===== config.mk =====
export PLATFORM = asap7
export DESIGN_NAME = alu_seq
export DESIGN_NICKNAME = d
export VERILOG_FILES = /design/src/rtl/alu_seq.sv
export SDC_FILE = /design/constraint.sdc
export NUM_CORES = 1
export LEC_CHECK = 0
export BUFFER_PORTS_ARGS = -buffer_cell BUFx2_ASAP7_75t_R
export CAP_MARGIN = 20
export CORE_MARGIN = 1
export CORE_UTILIZATION = 57
export CORNER = TC
export CTS_CLUSTER_SIZE = 14
export DETAILED_ROUTE_END_ITERATION = 8
export PLACE_DENSITY = 0.8
export SLEW_MARGIN = 10
export SYNTH_ARGS = -nofsm -noshare
export SYNTH_HDL_FRONTEND = slang
export SYNTH_SLANG_ARGS = --single-unit
export TNS_END_PERCENT = 30

===== constraint.sdc =====
# times in ps, capacitances in fF
create_clock -name clk -period 700 [get_ports clk]
set_clock_uncertainty 10 [all_clocks]
set_input_delay 210 -clock clk [delete_from_list [all_inputs] [get_ports clk]]
set_output_delay 210 -clock clk [all_outputs]
set_load 5 [all_outputs]

===== src/rtl/alu_seq.sv =====
// rtl/alu_seq.sv - handshaked sequential ALU with accumulator, iterative mul/div and sticky error state
module alu_seq #(
    parameter int W = 16
) (
    input  logic           clk,
    input  logic           reset,
    input  logic           in_valid,
    output logic           in_ready,
    input  logic [3:0]     op,
    input  logic           src_a,
    input  logic           src_b,
    input  logic [W-1:0]   in_a,
    input  logic [W-1:0]   in_b,
    output logic           out_valid,
    input  logic           out_ready,
    output logic [2*W-1:0] result,
    output logic           err,
    output logic [2*W-1:0] acc,
    output logic [1:0]     state
);

    localparam logic [1:0] S_IDLE  = 2'b00;
    localparam logic [1:0] S_EXEC  = 2'b01;
    localparam logic [1:0] S_DONE  = 2'b10;
    localparam logic [1:0] S_ERROR = 2'b11;

    localparam logic [3:0] OP_ADD  = 4'd0;
    localparam logic [3:0] OP_SUB  = 4'd1;
    localparam logic [3:0] OP_MUL  = 4'd2;
    localparam logic [3:0] OP_DIV  = 4'd3;
    localparam logic [3:0] OP_AND  = 4'd4;
    localparam logic [3:0] OP_OR   = 4'd5;
    localparam logic [3:0] OP_XOR  = 4'd6;
    localparam logic [3:0] OP_NOT  = 4'd7;
    localparam logic [3:0] OP_NAND = 4'd8;
    localparam logic [3:0] OP_NOR  = 4'd9;
    localparam logic [3:0] OP_XNOR = 4'd10;
    localparam logic [3:0] OP_SHL  = 4'd11;
    localparam logic [3:0] OP_SHR  = 4'd12;
    localparam logic [3:0] OP_NOP  = 4'd13;
    localparam logic [3:0] OP_RSV  = 4'd14;
    localparam logic [3:0] OP_CLR  = 4'd15;

    localparam int            CW       = (W > 1) ? $clog2(W) : 1;
    localparam logic [CW-1:0] CNT_LAST = CW'(W - 1);
    localparam logic [W-1:0]  SH_LIM   = W'(2 * W);

    logic [1:0]     state_q;
    logic [2*W-1:0] result_q;
    logic           err_q;
    logic [2*W-1:0] acc_q;

    // Iterative datapath: p/m are product and shifted multiplicand, q is multiplier or
    // dividend/quotient, r is the partial remainder.
    logic [2*W-1:0] p_q, m_q;
    logic [W-1:0]   q_q, b_q, r_q;
    logic           is_div_q;
    logic [CW-1:0]  cnt_q;

    logic [W-1:0]   a_sel, b_sel;
    logic [W:0]     sum;
    logic [2*W-1:0] sc_res;
    logic           sc_err;
    logic           go_exec;

    logic [2*W-1:0] p_nx, m_nx, x_res;
    logic [W:0]     r_sh;
    logic           div_ge;
    logic [W-1:0]   r_nx, q_nx;

    function automatic logic [2*W-1:0] zext(input logic [W-1:0] x);
        return {{W{1'b0}}, x};
    endfunction

    assign a_sel   = src_a ? acc_q[W-1:0] : in_a;
    assign b_sel   = src_b ? acc_q[W-1:0] : in_b;
    assign sum     = {1'b0, a_sel} + {1'b0, b_sel};
    assign go_exec = (op == OP_MUL) || ((op == OP_DIV) && (b_sel != '0));

    always_comb begin
        sc_res = '0;
        sc_err = 1'b0;
        case (op)
            OP_ADD:  sc_res = {{(W-1){1'b0}}, sum};
            OP_SUB:  if (b_sel > a_sel) sc_err = 1'b1;
                     else sc_res = zext(a_sel - b_sel);
            OP_MUL:  sc_res = '0;
            OP_DIV:  sc_err = (b_sel == '0);
            OP_AND:  sc_res = zext(a_sel & b_sel);
            OP_OR:   sc_res = zext(a_sel | b_sel);
            OP_XOR:  sc_res = zext(a_sel ^ b_sel);
            OP_NOT:  sc_res = zext(~b_sel);
            OP_NAND: sc_res = zext(~(a_sel & b_sel));
            OP_NOR:  sc_res = zext(~(a_sel | b_sel));
            OP_XNOR: sc_res = zext(~(a_sel ^ b_sel));
            OP_SHL:  sc_res = (a_sel >= SH_LIM) ? '0 : (zext(b_sel) << a_sel);
            OP_SHR:  sc_res = (a_sel >= SH_LIM) ? '0 : (zext(b_sel) >> a_sel);
            OP_NOP:  sc_res = acc_q;
            OP_RSV:  sc_err = 1'b1;
            OP_CLR:  sc_res = '0;
            default: sc_res = '0;
        endcase
        if (sc_err) sc_res = '0;
    end

    // One shift-add or one restoring-division step per EXEC cycle.
    assign p_nx   = q_q[0] ? (p_q + m_q) : p_q;
    assign m_nx   = m_q << 1;
    assign r_sh   = {r_q, q_q[W-1]};
    assign div_ge = (r_sh >= {1'b0, b_q});
    assign r_nx   = div_ge ? W'(r_sh - {1'b0, b_q}) : r_sh[W-1:0];
    assign q_nx   = is_div_q ? {q_q[W-2:0], div_ge} : {1'b0, q_q[W-1:1]};
    assign x_res  = is_div_q ? {r_nx, q_nx} : p_nx;

    always_ff @(posedge clk or negedge reset) begin
        if (!reset) begin
            state_q  <= S_IDLE;
            result_q <= '0;
            err_q    <= 1'b0;
            acc_q    <= '0;
            p_q      <= '0;
            m_q      <= '0;
            q_q      <= '0;
            b_q      <= '0;
            r_q      <= '0;
            is_div_q <= 1'b0;
            cnt_q    <= '0;
        end else begin
            case (state_q)
                S_IDLE: begin
                    if (in_valid) begin
                        if (go_exec) begin
                            state_q  <= S_EXEC;
                            cnt_q    <= '0;
                            is_div_q <= (op == OP_DIV);
                            p_q      <= '0;
                            m_q      <= zext(a_sel);
                            q_q      <= (op == OP_DIV) ? a_sel : b_sel;
                            r_q      <= '0;
                            b_q      <= b_sel;
                        end else begin
                            state_q  <= S_DONE;
                            result_q <= sc_res;
                            err_q    <= sc_err;
                            if (!sc_err) acc_q <= sc_res;
                        end
                    end
                end
                S_EXEC: begin
                    p_q   <= p_nx;
                    m_q   <= m_nx;
                    q_q   <= q_nx;
                    r_q   <= r_nx;
                    cnt_q <= cnt_q + CW'(1);
                    if (cnt_q == CNT_LAST) begin
                        state_q  <= S_DONE;
                        result_q <= x_res;
                        err_q    <= 1'b0;
                        acc_q    <= x_res;
                    end
                end
                S_DONE: begin
                    if (out_ready) state_q <= err_q ? S_ERROR : S_IDLE;
                end
                default: begin
                    // Sticky error: only clear recovers; anything else reports err again.
                    if (in_valid) begin
                        state_q  <= S_DONE;
                        result_q <= '0;
                        err_q    <= (op != OP_CLR);
                        if (op == OP_CLR) acc_q <= '0;
                    end
                end
            endcase
        end
    end

    assign in_ready  = (state_q == S_IDLE) || (state_q == S_ERROR);
    assign out_valid = (state_q == S_DONE);
    assign result    = result_q;
    assign err       = err_q;
    assign acc       = acc_q;
    assign state     = state_q;

endmodule

-- After elaboration in Yosys (flattened, before gate mapping)
Cells that the tools add are included.
- output and inout bits: 69
- bits in latches: 0
- bits in read-only memories: 0
- register bits: 184
- word-level logic and storage cells: 123
- RAM bits: 0
- input port bits: 42
- memories kept: 0
- $lt $le $gt $ge: 3
- reductions and logical operators: 16
- shift-type cells: 2
- bitwise logic cells: 8
- div/mod/pow operators: 0
- mux-type cells: 52
- $mul: 0
- add/subtract/negate cells: 5
- equality and inequality tests: 26
- operator list (kind ; number):
    $mux 32 ; 18
    $pmux 32 s12 ; 1
    $pmux 32 s3 ; 2
    $mux 16 ; 10
    $pmux 32 s2 ; 2
    $not 16->16 ; 4
    $pmux 16 s2 ; 2
    $eq 4x4->1 const B ; 9
    $add 32x32->32 ; 1
    $shl 16x16->32 ; 1
    $shr 16x16->32 ; 1
    $sub 16x16->16 ; 2
    $add 16x16->17 ; 1
    $ge 17x16->1 ; 1
    $and 16x16->16 ; 1
    $eq 4x3->1 const B ; 4
    $ge 16x6->1 const B ; 1
    $gt 16x16->1 ; 1
    $logic_not 16->1 ; 1
    $or 16x16->16 ; 1
    $reduce_bool 16->1 ; 1
    $xor 16x16->16 ; 1
    $mux 2 ; 6
    $ne 2x2->1 const B ; 5
    other kinds (23) ; 35

-- Longest topological paths before layout
Gate-level depths: netlist (run 1).
- word-level depth: 9
- depth in mapped cells: 18
- gate-level depth less buffers: 15

-- Worst setup path after synthesis (run 1)
Ideal clock, no wire load.
- path type: input-to-reg
- start point: input src_a
- end point: register result_q[16] (netlist: result[16])
- slack: -26.7 ps
- required time: 669.0 ps
- library setup time: 21.0 ps
- stages on the path: 18
- arrival: 695.7 ps
- cells stage by stage: BUFx6f > INVx2 > BUFx2 > NAND2x1 > AND2x2 > INVx1 > BUFx2 > BUFx2 > FAx1 > AO32x1 > MAJx2 > AO221x1 > OA21x2 > OA21x2 > OR4x1 > OA211x2 > OAI22x1 > AO22x1
- cells in the longest elaborated chain, start to end: 8
- elaborated cells on any way between the ends: 15
- those cells by class: add/sub: 1; order compare: 2; shift: 2; mux: 10
- ends and longest elaborated chain (item ; RTL line ; text):
    from (decl) ; 10 ; input logic src_a,
    $mux 16 (*) ; 75 ; assign a_sel = src_a ? acc_q[W-1:0] : in_a;
    $ge 16x6->1 (tied with other cells) ; 96, 97 ;
    $mux 32 (tied with other cells) ; 97 ; OP_SHR: sc_res = (a_sel >= SH_LIM) ? '0 : (zext(b_sel) >> a_sel);
    $pmux 32 s12 or $pmux 1 s3 (tied branches) ; 83 ; case (op)
    $mux 32 (*) ; 103 ; if (sc_err) sc_res = '0;
    $mux 32 (*) ; 132 ; if (go_exec) begin
    $mux 32 (*) ; 131 ; if (in_valid) begin
    $pmux 32 s3 (*) ; 129 ; case (state_q)
    to (signal assigned) ; 143 ; result_q <= sc_res;
    to (signal assigned) ; 157 ; result_q <= x_res;
    to (decl) ; 49 ; logic [2*W-1:0] result_q;
Every way passes the cells marked *; elsewhere a longest branch is shown, timed or not. The select of a mux whose other input is x is not followed.
A chain may end at the register's enable or synchronous reset.

-- Worst setup path in the final report (run 1)
- start point: input src_a
- end point: register acc_q[13] (netlist: acc[13])
- cells in the longest elaborated chain, start to end: 9
- elaborated cells on any way between the ends: 26
- those cells by class: add/sub: 2; order compare: 2; eq/ne: 1; shift: 2; mux: 12; bitwise: 6; reduce/logical: 1
- ends and longest elaborated chain (item ; RTL line ; text):
    $mux 16 (*) ; 75 ;
    $sub 16x16->16 (tied with other cells) ; 86 ; else sc_res = zext(a_sel - b_sel);
    $mux 16 (tied with other cells) ; 85 ; OP_SUB: if (b_sel > a_sel) sc_err = 1'b1;
    $pmux 32 s12 or $pmux 1 s3 (tied branches) ; 83 ;
    $mux 32 ; 103 ;
    $mux 32 ; 145 ; if (!sc_err) acc_q <= sc_res;
    $mux 32 ; 132 ;
    $mux 32 ; 131 ;
    $pmux 32 s3 ; 129 ;
    to (signal assigned) ; 145 ;
    to (signal assigned) ; 159 ; acc_q <= x_res;
    to (decl) ; 51 ; logic [2*W-1:0] acc_q;
Marks and branches as above.

==> flow_summary.yaml, run 1 <==
timing:
  hold_viol: 0
  max_freq_ghz: 1.59
  setup_ws_ps: 71.4
  final_max_slew_viol_count: 0
  rsz0062_at_grt: "no"
  worstMarginPinSlew_ps: 272
  setup_tns_ps: 0
  timing.final.crit_share_pct: 89.8
  hold_ws_ps: 47.3
  period_minus_slack_ps: 629
  setup_viol: 0
  slew_headroom_pct: 14.9
floorplanning:
  dieHeight_um: 25.2
  start_util_pct: 57.6
  dieArea_um2: 633
  die_w_um: 25.2
  fp-row-count: 85
  ios: 111
  core-area_um2: 530
worst_hold_path:
  min_path_type: "reg2reg"
  holdPathStages: 1
flow_run:
  max_cap_viol_count: 0
logic_synthesis:
  postSynthCellCount: 2504
  synthesis.area_um2: 306
  synth_seq_cells: 184
  yosysTopAreaCellShare_pct: 22.8
  ys_seq_area_share_pct: 22.8
  synth_area_leaders: "DFFASRHQNx1, NAND2x1, OA21x2"
  synthFlopType: "DFFASRHQNx1"
  syn_area_per_cell_um2: 0.122
  async_flop_share_pct: 100
  synth.distinct_cells: 47
  synth_warnings: 1
  yosysTopAreaCell: "DFFASRHQNx1"
placed_design:
  dp_hpwl_um: 7230
  dp_slack_ps: 13.2
  place_congestion: 0.728
  port_buffers: 110
  placed_area_um2: 323
cts:
  cts.clk_slew.worst_paths_ps: 14
  cts.sinks: 184
  cts.htree.levels: 4
  cts.repair.resized: 0
  clockBufferDepth: 2
  clock_latency_ps: 86
  cts-root-buf: "BUFx8"
  cts_tree: "done"
  postCtsSetupBuffers: 0
  ctsHoldBuffers: 0
  numCtsBuffers: 17
setup_path:
  path_max_fanout: 24
  critical_path_class: "in2reg"
  cp.required_ps: 748
  worstSetupEndpointType: "flip-flop"
  start_kind: "primary input"
  r2r_cells: 15
  worstPathArrival_ps: 676
global_routing:
  gr-usage-all-layers_pct: 17.2
  use_m2_pct: 36.2
  top_usage_layer: "M2"
  grt_max_degree: 102
  m3_usage_pct: 34.8
  grt.overflow.total: 0
  grt_pass1_wl_um: 13600
  grt_pass1_vias: 23370
  grt_use_m4_pct: 5.66
route:
  ant_nets: 0
  drt_pass1_iterations: 4
  dr_total_vias: 27275
  post-route-drc-count: 0
  first_iter_violations: 924
  wl_um: 9360
  routedWlPerCell_um: 3.20
  via_per_inst: 9.33
finish:
  multi_input_area_um2: 213
  fin_area_um2: 331
  final_layout_size_suffix_gt1_share_pct: 37.0
  fillers: 2739
  diodes: 0
  regArea_um2: 69.8
  fin_nets: 2786
  area_growth_pct: 8.34
pwr:
  p_leak_nw: 258
  ir_drop_mv: 2.98
  powerDensity_nw_per_um2: 9930
outcome:
  status: "finished, final reports clean"
[per-layer routing]
| layer | routed length, um | vias up |
|---|---|---|
| M7 | 0 | - |
| M1 | - | 9339 |
| M6 | 6 | 2 |
| M2 | 2590 | 14476 |
| M5 | 619 | 8 |
| M4 | 1590 | 413 |
| M3 | 4550 | 3037 |
[cells in the mapped netlist, types with 4 or more instances]
library cell  number
NOR2x1            53
OR2x2             66
AO22x1            29
AND3x1            60
BUFx6f             6
MAJx2             62
FAx1               4
AO32x1            46
AND2x2           154
NOR3x1             6
AO221x1           35
OAI22x1           52
AO211x2            6
OA222x2           11
BUFx2            165
AOI21x1           42
XNOR2x2           90
NAND3x1           14
DFFASRHQNx1      184
OA22x2            20
OR3x1            138
OA31x2            10
OAI21x1           81
OA211x2          125
BUFx3             12
OR5x1             17
AOI22x1           13
AOI221x1           6
AND5x1             8
OR4x1             51
OA21x2           156
OA221x2            6
INVx1            197
AND4x1            49
XOR2x2            44
AO21x1           177
AOI211x1          23
NAND2x1          267
[sequential cells by signal, summed over array words and instances, names as in the netlist]
signal / cells
acc: 32
m_q: 32
p_q: 32
result: 32
b_q: 16
q_q: 16
r_q: 16
cnt_q: 4
state: 2
err: 1
is_div_q: 1
[power breakdown]
| part | leakage, nW | internal [W] | switching (W) | total (W) |
|---|---|---|---|---|
| Clock | 11.2 | 0.000190 | 0.000153 | 0.000344 |
| Sequential | 30.6 | 0.000501 | 0.000204 | 0.000705 |
| Combinational | 216 | 0.00102 | 0.00122 | 0.00224 |
[stage by stage]
step	utilization, %	cells	total power [W]
after detailed placement	60.9	2891	0.00290
after global routing	62.4	2923	0.00336
after floorplan	-	2687	0.00255
after CTS	62.4	2923	0.00325
final	62.4	2923	0.00329
after global placement	60.9	2891	0.00287
[cells in the final DEF (no fill, tap or decap), types with 35 or more instances in the layout]
cell         count
OR2x2           66
AO221x1         35
AO32x1          46
BUFx3           93
NAND2x1        267
BUFx2          109
OA21x2         156
AND3x1          60
OR3x1          138
AND4x1          49
NOR2x1          53
AO21x1         176
AOI21x1         42
XOR2x2          44
OA211x2        125
XNOR2x2         90
AND2x2         154
OAI22x1         52
OR4x1           51
TIEHIx1        184
INVx1          196
OAI21x1         81
DFFASRHQNx1    184
MAJx2           62
[worst max-delay path, cell delays in order]
cell and delay (ps):
BUFx2 18, INVx2 29, BUFx6f 40, OA21x2 33, AO21x1 34, BUFx6f 28
OR5x1 59, BUFx3 30, OR2x2 27, NOR2x1 20, OR3x1 31, AO21x1 34
AOI221x1 24, OAI21x1 21, OA21x2 31
[path summary, 6_finish.rpt]
path | from | endpoint | slack (ps)
min in group asynchronous | reset | m_q[31]$_DFFE_PN0P_ | 134
max in group asynchronous | reset | acc[9]$_DFFE_PN0P_ | 396
setup / recovery | src_a | acc[13]$_DFFE_PN0P_ | 71
hold reg to reg | result[12]$_DFFE_PN0P_ | result[12]$_DFFE_PN0P_ | 47
setup reg to reg | b_q[2]$_DFFE_PN0P_ | acc[30]$_DFFE_PN0P_ | 108
hold / removal | result[12]$_DFFE_PN0P_ | result[12]$_DFFE_PN0P_ | 47
[cell type report]
| class | count | share of cell area (%) |
|---|---|---|
| inverter | 199 | 2.64 |
| sequential | 184 | 21.1 |
| clock buffer | 20 | 1.77 |
| clock inverter | 12 | 0.704 |
| timing repair buffer | 221 | 5.70 |
| multi-input combinational | 1933 | 64.2 |
| tap | 170 | 1.50 |
| tie | 184 | 2.43 |
[cells by family (layout without fill, tap and decap cells)]
group	after synthesis	after routing	share of synthesized area [%]
AND/OR/NAND/NOR	883	883	26.5
AO/OA/AOI/OAI	849	849	33.1
buffers and inverters	386	452	7.62
flip-flops	184	184	22.8
XOR/XNOR	135	135	7.09
adder cells (fa/ha/maj)	66	66	2.93
other	1	184	0.0143
No activity file was read; power rests on OpenSTA's default activity.
==> run 2: changes to the inputs <==
--- a/config.mk
+++ b/config.mk
@@ -12,7 +12,7 @@
 export CORNER = TC
 export CTS_CLUSTER_SIZE = 14
 export DETAILED_ROUTE_END_ITERATION = 8
-export PLACE_DENSITY = 0.8
+export PLACE_DENSITY_LB_ADDON = 0.2
 export SLEW_MARGIN = 10
 export SYNTH_ARGS = -nofsm -noshare
 export SYNTH_HDL_FRONTEND = slang
==> run 2 against run 1 <==
- final cell count down 0.41%
- clock power about the same
- largest cell class unchanged
- fmax up 1.8%
- sequential power about the same
- power down 0.22%
==> flow_summary.yaml, run 2 (synthesis results as in run 1) <==
cts:
  postCtsSetupBuffers: 0
  cts.sinks: 184
  cts_tree: "done"
  cts.repair.resized: 0
  cts.htree.levels: 4
  clockBufferDepth: 2
  clock_latency_ps: 85
  ctsHoldBuffers: 0
  cts.clk_slew.worst_paths_ps: 18
  numCtsBuffers: 17
  cts-root-buf: "BUFx8"
placed_design:
  placed_area_um2: 322
  port_buffers: 110
  place_congestion: 0.707
  dp_hpwl_um: 7340
global_routing:
  grt_pass1_wl_um: 13700
  gr-usage-all-layers_pct: 17.4
  grt_max_degree: 102
  grt_pass1_vias: 23135
  grt.overflow.total: 0
pwr:
  powerDensity_nw_per_um2: 9920
  ir_drop_mv: 3.38
  p_total_w: 0.00328
  p_leak_nw: 256
floorplanning:
  fp-row-count: 85
  dieArea_um2: 633
  start_util_pct: 57.6
  die_w_um: 25.2
  ios: 111
  dieHeight_um: 25.2
  core-area_um2: 530
timing:
  setup_tns_ps: 0
  setup_viol: 0
  final_max_slew_viol_count: 0
  max_freq_ghz: 1.62
  worstMarginPinSlew_ps: 294
  rsz0062_at_grt: "no"
  slew_headroom_pct: 8.19
  hold_viol: 0
  timing.final.crit_share_pct: 88.2
  period_minus_slack_ps: 618
finish:
  diodes: 0
  fin_nets: 2774
  fin_area_um2: 331
  mostFrequentLayoutCells: "NAND2x1, INVx1, DFFASRHQNx1, TIEHIx1, AO21x1"
  final_layout_size_suffix_gt1_share_pct: 36.7
  area_growth_pct: 8.17
  mostFrequentLayoutCell: "NAND2x1"
route:
  post-route-drc-count: 0
  wl_um: 9440
  routedWlPerCell_um: 3.24
  via_per_inst: 9.33
  drt_pass1_iterations: 4
  first_iter_violations: 921
  dr_total_vias: 27150
  ant_nets: 0
setup_path:
  start_kind: "primary input"
  worstSetupEndpointType: "flip-flop"
  critical_path_class: "in2reg"
  path_max_fanout: 38
  worstPathArrival_ps: 665
  cp.required_ps: 747
flow_run:
  max_cap_viol_count: 0
worst_hold_path:
  min_path_type: "reg2reg"
outcome:
  status: "finished, final reports clean"
[run 2: cell types whose count changed in the layout (fill, tap and decap cells not counted), sizes merged]
cell / change
BUF: -14
CKINVDC: +3
INV: -1
[run 2: area by class of cell]
class	count	area, um^2
tap	170	4.96
timing repair buffer	209	17.8
sequential	184	69.8
fill	2884	200
clock buffer	18	5.51
inverter	199	8.75
multi-input combinational	1933	213
clock inverter	14	3.22
tie	184	8.05
[run 2: worst max-delay path, stage by stage]
cell and delay [ps]:
BUFx2 18, BUFx10 30, NOR2x1 31, OAI21x1 17, INVx1 19, FAx1 26, AO32x1 39, MAJx2 32
AO221x1 40, OA21x2 35, OA21x2 28, OR4x1 43, OA211x2 43, OAI22x1 16, AO22x1 27
[run 2: metrics by stage]
| step | hold WS (ps) | worst slack [ps] | util (%) | std cells |
|---|---|---|---|---|
| floorplan | 45.1 | 0.564 | - | 2687 |
| global placement | 47.2 | 21.9 | 60.7 | 2879 |
| detailed placement | 47.7 | 15.4 | 60.7 | 2879 |
| CTS | 47.3 | 95.9 | 62.3 | 2911 |
| global route | 49.1 | 80.3 | 62.3 | 2911 |
| finish | 47.6 | 82.4 | 62.3 | 2911 |
[run 2: routing by layer]
metal | routed length (um) | track usage, % | share of wire [%] | vias to the layer above
M6 | 13 | 0 | 0.14 | 4
M7 | 3 | 0.0351 | 0.032 | -
M5 | 585 | 7.13 | 6.2 | 14
M4 | 1450 | 4.77 | 15 | 351
M2 | 2820 | 37.7 | 30 | 14765
M3 | 4570 | 35.2 | 48 | 2702
M1 | - | - | - | 9314
[run 2: final timing paths]
kind	startpoint	end	slack (ps)	cells past startpoint
max	src_b	result[16]$_DFFE_PN0P_	82	15
min reg2reg	result[10]$_DFFE_PN0P_	result[10]$_DFFE_PN0P_	48	1
max reg2reg	b_q[2]$_DFFE_PN0P_	acc[30]$_DFFE_PN0P_	103	15
min in group asynchronous	reset	p_q[30]$_DFFE_PN0P_	137	1
min	result[10]$_DFFE_PN0P_	result[10]$_DFFE_PN0P_	48	1
max in group asynchronous	reset	acc[9]$_DFFE_PN0P_	363	2
[run 2: where the power goes]
part | total, W | internal, W | switching, W
combinational | 0.00223 | 0.00102 | 0.00121
clock | 0.000344 | 0.000184 | 0.000160
sequential | 0.000705 | 0.000501 | 0.000204
total | 0.00328 | 0.00170 | 0.00158
==> run 3: changes to the inputs <==
--- a/config.mk
+++ b/config.mk
@@ -12,6 +12,7 @@
 export CORNER = TC
 export CTS_CLUSTER_SIZE = 14
 export DETAILED_ROUTE_END_ITERATION = 8
+export HOLD_SLACK_MARGIN = 15.0
 export PLACE_DENSITY_LB_ADDON = 0.2
 export SLEW_MARGIN = 10
 export SYNTH_ARGS = -nofsm -noshare
==> constraint.sdc (replaced) <==
# times in ps, capacitances in fF
create_clock -name clk -period 700 [get_ports clk]
set_clock_uncertainty 10 [all_clocks]
set_input_delay 35 -clock clk [delete_from_list [all_inputs] [get_ports clk]]
set_output_delay 35 -clock clk [all_outputs]
set_load 5 [all_outputs]
==> run 3 against run 2 <==
- clock power shrank 2%
- combinational power down 2%
- sequential cell count did not move
- wire length is 1.4% lower
- utilization fell by 1.1 points
- fmax is 1.6% higher
- sequential share of layout area up 0.39 points
- global-route usage shrank 0.24 points
- largest cell class unchanged
==> flow_summary.yaml, run 3 (synthesis results as in run 1) <==
floorplanning:
  dieArea_um2: 633
  dieHeight_um: 25.2
  start_util_pct: 57.6
  ios: 111
  core-area_um2: 530
  die_w_um: 25.2
  fp-row-count: 85
route:
  dr_wl_m4_um: 1350
  wl_m2_um: 2890
  dr_total_vias: 26724
  post-route-drc-count: 0
  drt_pass1_iterations: 4
  wl_m3_um: 4440
  ant_nets: 0
  routedWlPerCell_um: 3.25
  first_iter_violations: 868
  via_per_inst: 9.34
  top_layer: "M6"
  wl_um: 9310
cts:
  postCtsSetupBuffers: 0
  cts.clk_slew.worst_paths_ps: 16
  cts-root-buf: "BUFx8"
  numCtsBuffers: 17
  cts.sinks: 184
  clock_latency_ps: 84
  cts.htree.levels: 4
  cts_tree: "done"
  clockBufferDepth: 2
setup_path:
  crit_path_top_delay_cell: "DFFASRHQNx1"
  critical_path.top_delay_family: "compound AO/OA/AOI/OAI gates"
  path_max_fanout: 8
  cp.required_ps: 752
  worstSetupEndpointType: "flip-flop"
  r2r_setup_slack_ps: 92
  max_stage_delay_ps: 79
  crit_buf_inv: 2
  start_kind: "flip-flop"
  cpMostUsedCell: "OA21x2"
  critical_path_class: "reg2reg"
  path_cells: "INVx1, NAND2x1, AND2x2, INVx2, FAx1, AO32x1, MAJx2, AO221x1, OA21x2, OA21x2, OR4x1, OA211x2, OAI22x1, AO22x1"
  worstPathArrival_ps: 659
timing:
  max_freq_ghz: 1.65
  slew_headroom_pct: 17.9
  period_minus_slack_ps: 608
  hold_viol: 0
  setup_viol: 0
  final_max_slew_viol_count: 0
  timing.final.crit_share_pct: 86.8
  setup_tns_ps: 0
  worstMarginPinSlew_ps: 263
  rsz0062_at_grt: "no"
placed_design:
  port_buffers: 110
  dp_hpwl_um: 7110
  place_congestion: 0.724
outcome:
  status: "finished, final reports clean"
pwr:
  power.share.combinational_pct: 67.8
  p_leak_nw: 247
  powerDensity_nw_per_um2: 9960
  pwr-share-clk_pct: 10.4
  sw_frac_of_total_pct: 47.9
  power_frac_seq_pct: 21.7
  power_switching_w: 0.00155
  ir_drop_mv: 3.07
  internal_power_w: 0.00168
finish:
  mostFrequentLayoutCells: "NAND2x1, INVx1, DFFASRHQNx1, TIEHIx1, AO21x1"
  mostFrequentLayoutCell: "NAND2x1"
  regArea_um2: 69.8
  fillers: 2881
  multi_input_area_um2: 213
  final_layout_size_suffix_gt1_share_pct: 35.5
  area_growth_pct: 6.21
  utilization_pct: 61.2
  fin_nets: 2725
  diodes: 0
global_routing:
  gr-usage-all-layers_pct: 17.1
  grt.overflow.total: 0
  grt_pass1_vias: 22957
  grt_max_degree: 104
  grt_pass1_wl_um: 13500
worst_hold_path:
  min_path_type: "in2reg"
flow_run:
  max_cap_viol_count: 0
run 3: cell count changes in the layout (fill, tap and decap cells not counted), moves of 2 or more:
cell	change
INVx8	-2
INVx5	-3
INVx6	+3
BUFx6f	-9
BUFx2	+12
BUFx3	-48
CKINVDCx6p67	-3
BUFx10	-2
run 3: final timing paths:
| check | endpoint | from | depth (start not counted) |
|---|---|---|---|
| max | result[16]$_DFFE_PN0P_ | acc[1]$_DFFE_PN0P_ | 14 |
| min | state[0]$_DFFE_PN0P_ | out_ready | 6 |
| max reg2reg | result[16]$_DFFE_PN0P_ | acc[1]$_DFFE_PN0P_ | 14 |
| min reg2reg | result[27]$_DFFE_PN0P_ | result[27]$_DFFE_PN0P_ | 1 |
| max in group asynchronous | acc[15]$_DFFE_PN0P_ | reset | 5 |
| min in group asynchronous | p_q[31]$_DFFE_PN0P_ | reset | 5 |
run 3: power groups by stage:
stage	Combinational [W]	Clock, W	Sequential, W
after floorplan	0.00193	0	0.000626
after global placement	0.00214	0	0.000702
after detailed placement	0.00216	0	0.000704
after CTS	0.00217	0.000337	0.000699
after global routing	0.00226	0.000349	0.000713
final	0.00219	0.000337	0.000703
run 3: worst register-to-register path, stage delays in order (launching register included):
cell and delay, ps:
DFFASRHQNx1 79, INVx1 35, NAND2x1 26, AND2x2 41
INVx2 30, FAx1 37, AO32x1 45, MAJx2 32
AO221x1 40, OA21x2 36, OA21x2 31, OR4x1 45
OA211x2 44, OAI22x1 24, AO22x1 32
run 3: repair_timing:
action / 4_1_cts / 5_1_grt
hold endpoints to repair: 36 / 0
hold buffers: 11 / 0
setup endpoints to repair: 0 / 0
resized for setup: 0 / 0
run 3: layout make-up:
cell class | count | share of cell area, %
sequential | 184 | 21.5
timing repair buffer | 160 | 3.85
clock inverter | 11 | 0.642
clock buffer | 21 | 1.84
multi-input combinational | 1933 | 65.5
tap | 170 | 1.53
inverter | 199 | 2.69
tie | 184 | 2.48
run 3: stage by stage:
stage               area (um^2)  instances  setup WS, ps  total power [W]  hold slack, ps
floorplan                   314       2687           128          0.00255            3.84
global placement            316       2819          74.0          0.00284            32.9
detailed placement          316       2819          65.9          0.00286            33.3
CTS                         325       2862           111          0.00320            18.9
global route                325       2862          92.8          0.00332            18.7
finish                      325       2862          92.4          0.00323            23.2
run 3: per-layer routing:
metal | global-route usage, % | vias to the layer above
M4 | 4.54 | 344
M2 | 37.9 | 14525
M7 | 0 | -
M5 | 7.78 | 7
M6 | 0 | 0
M3 | 33.8 | 2631
M1 | - | 9217
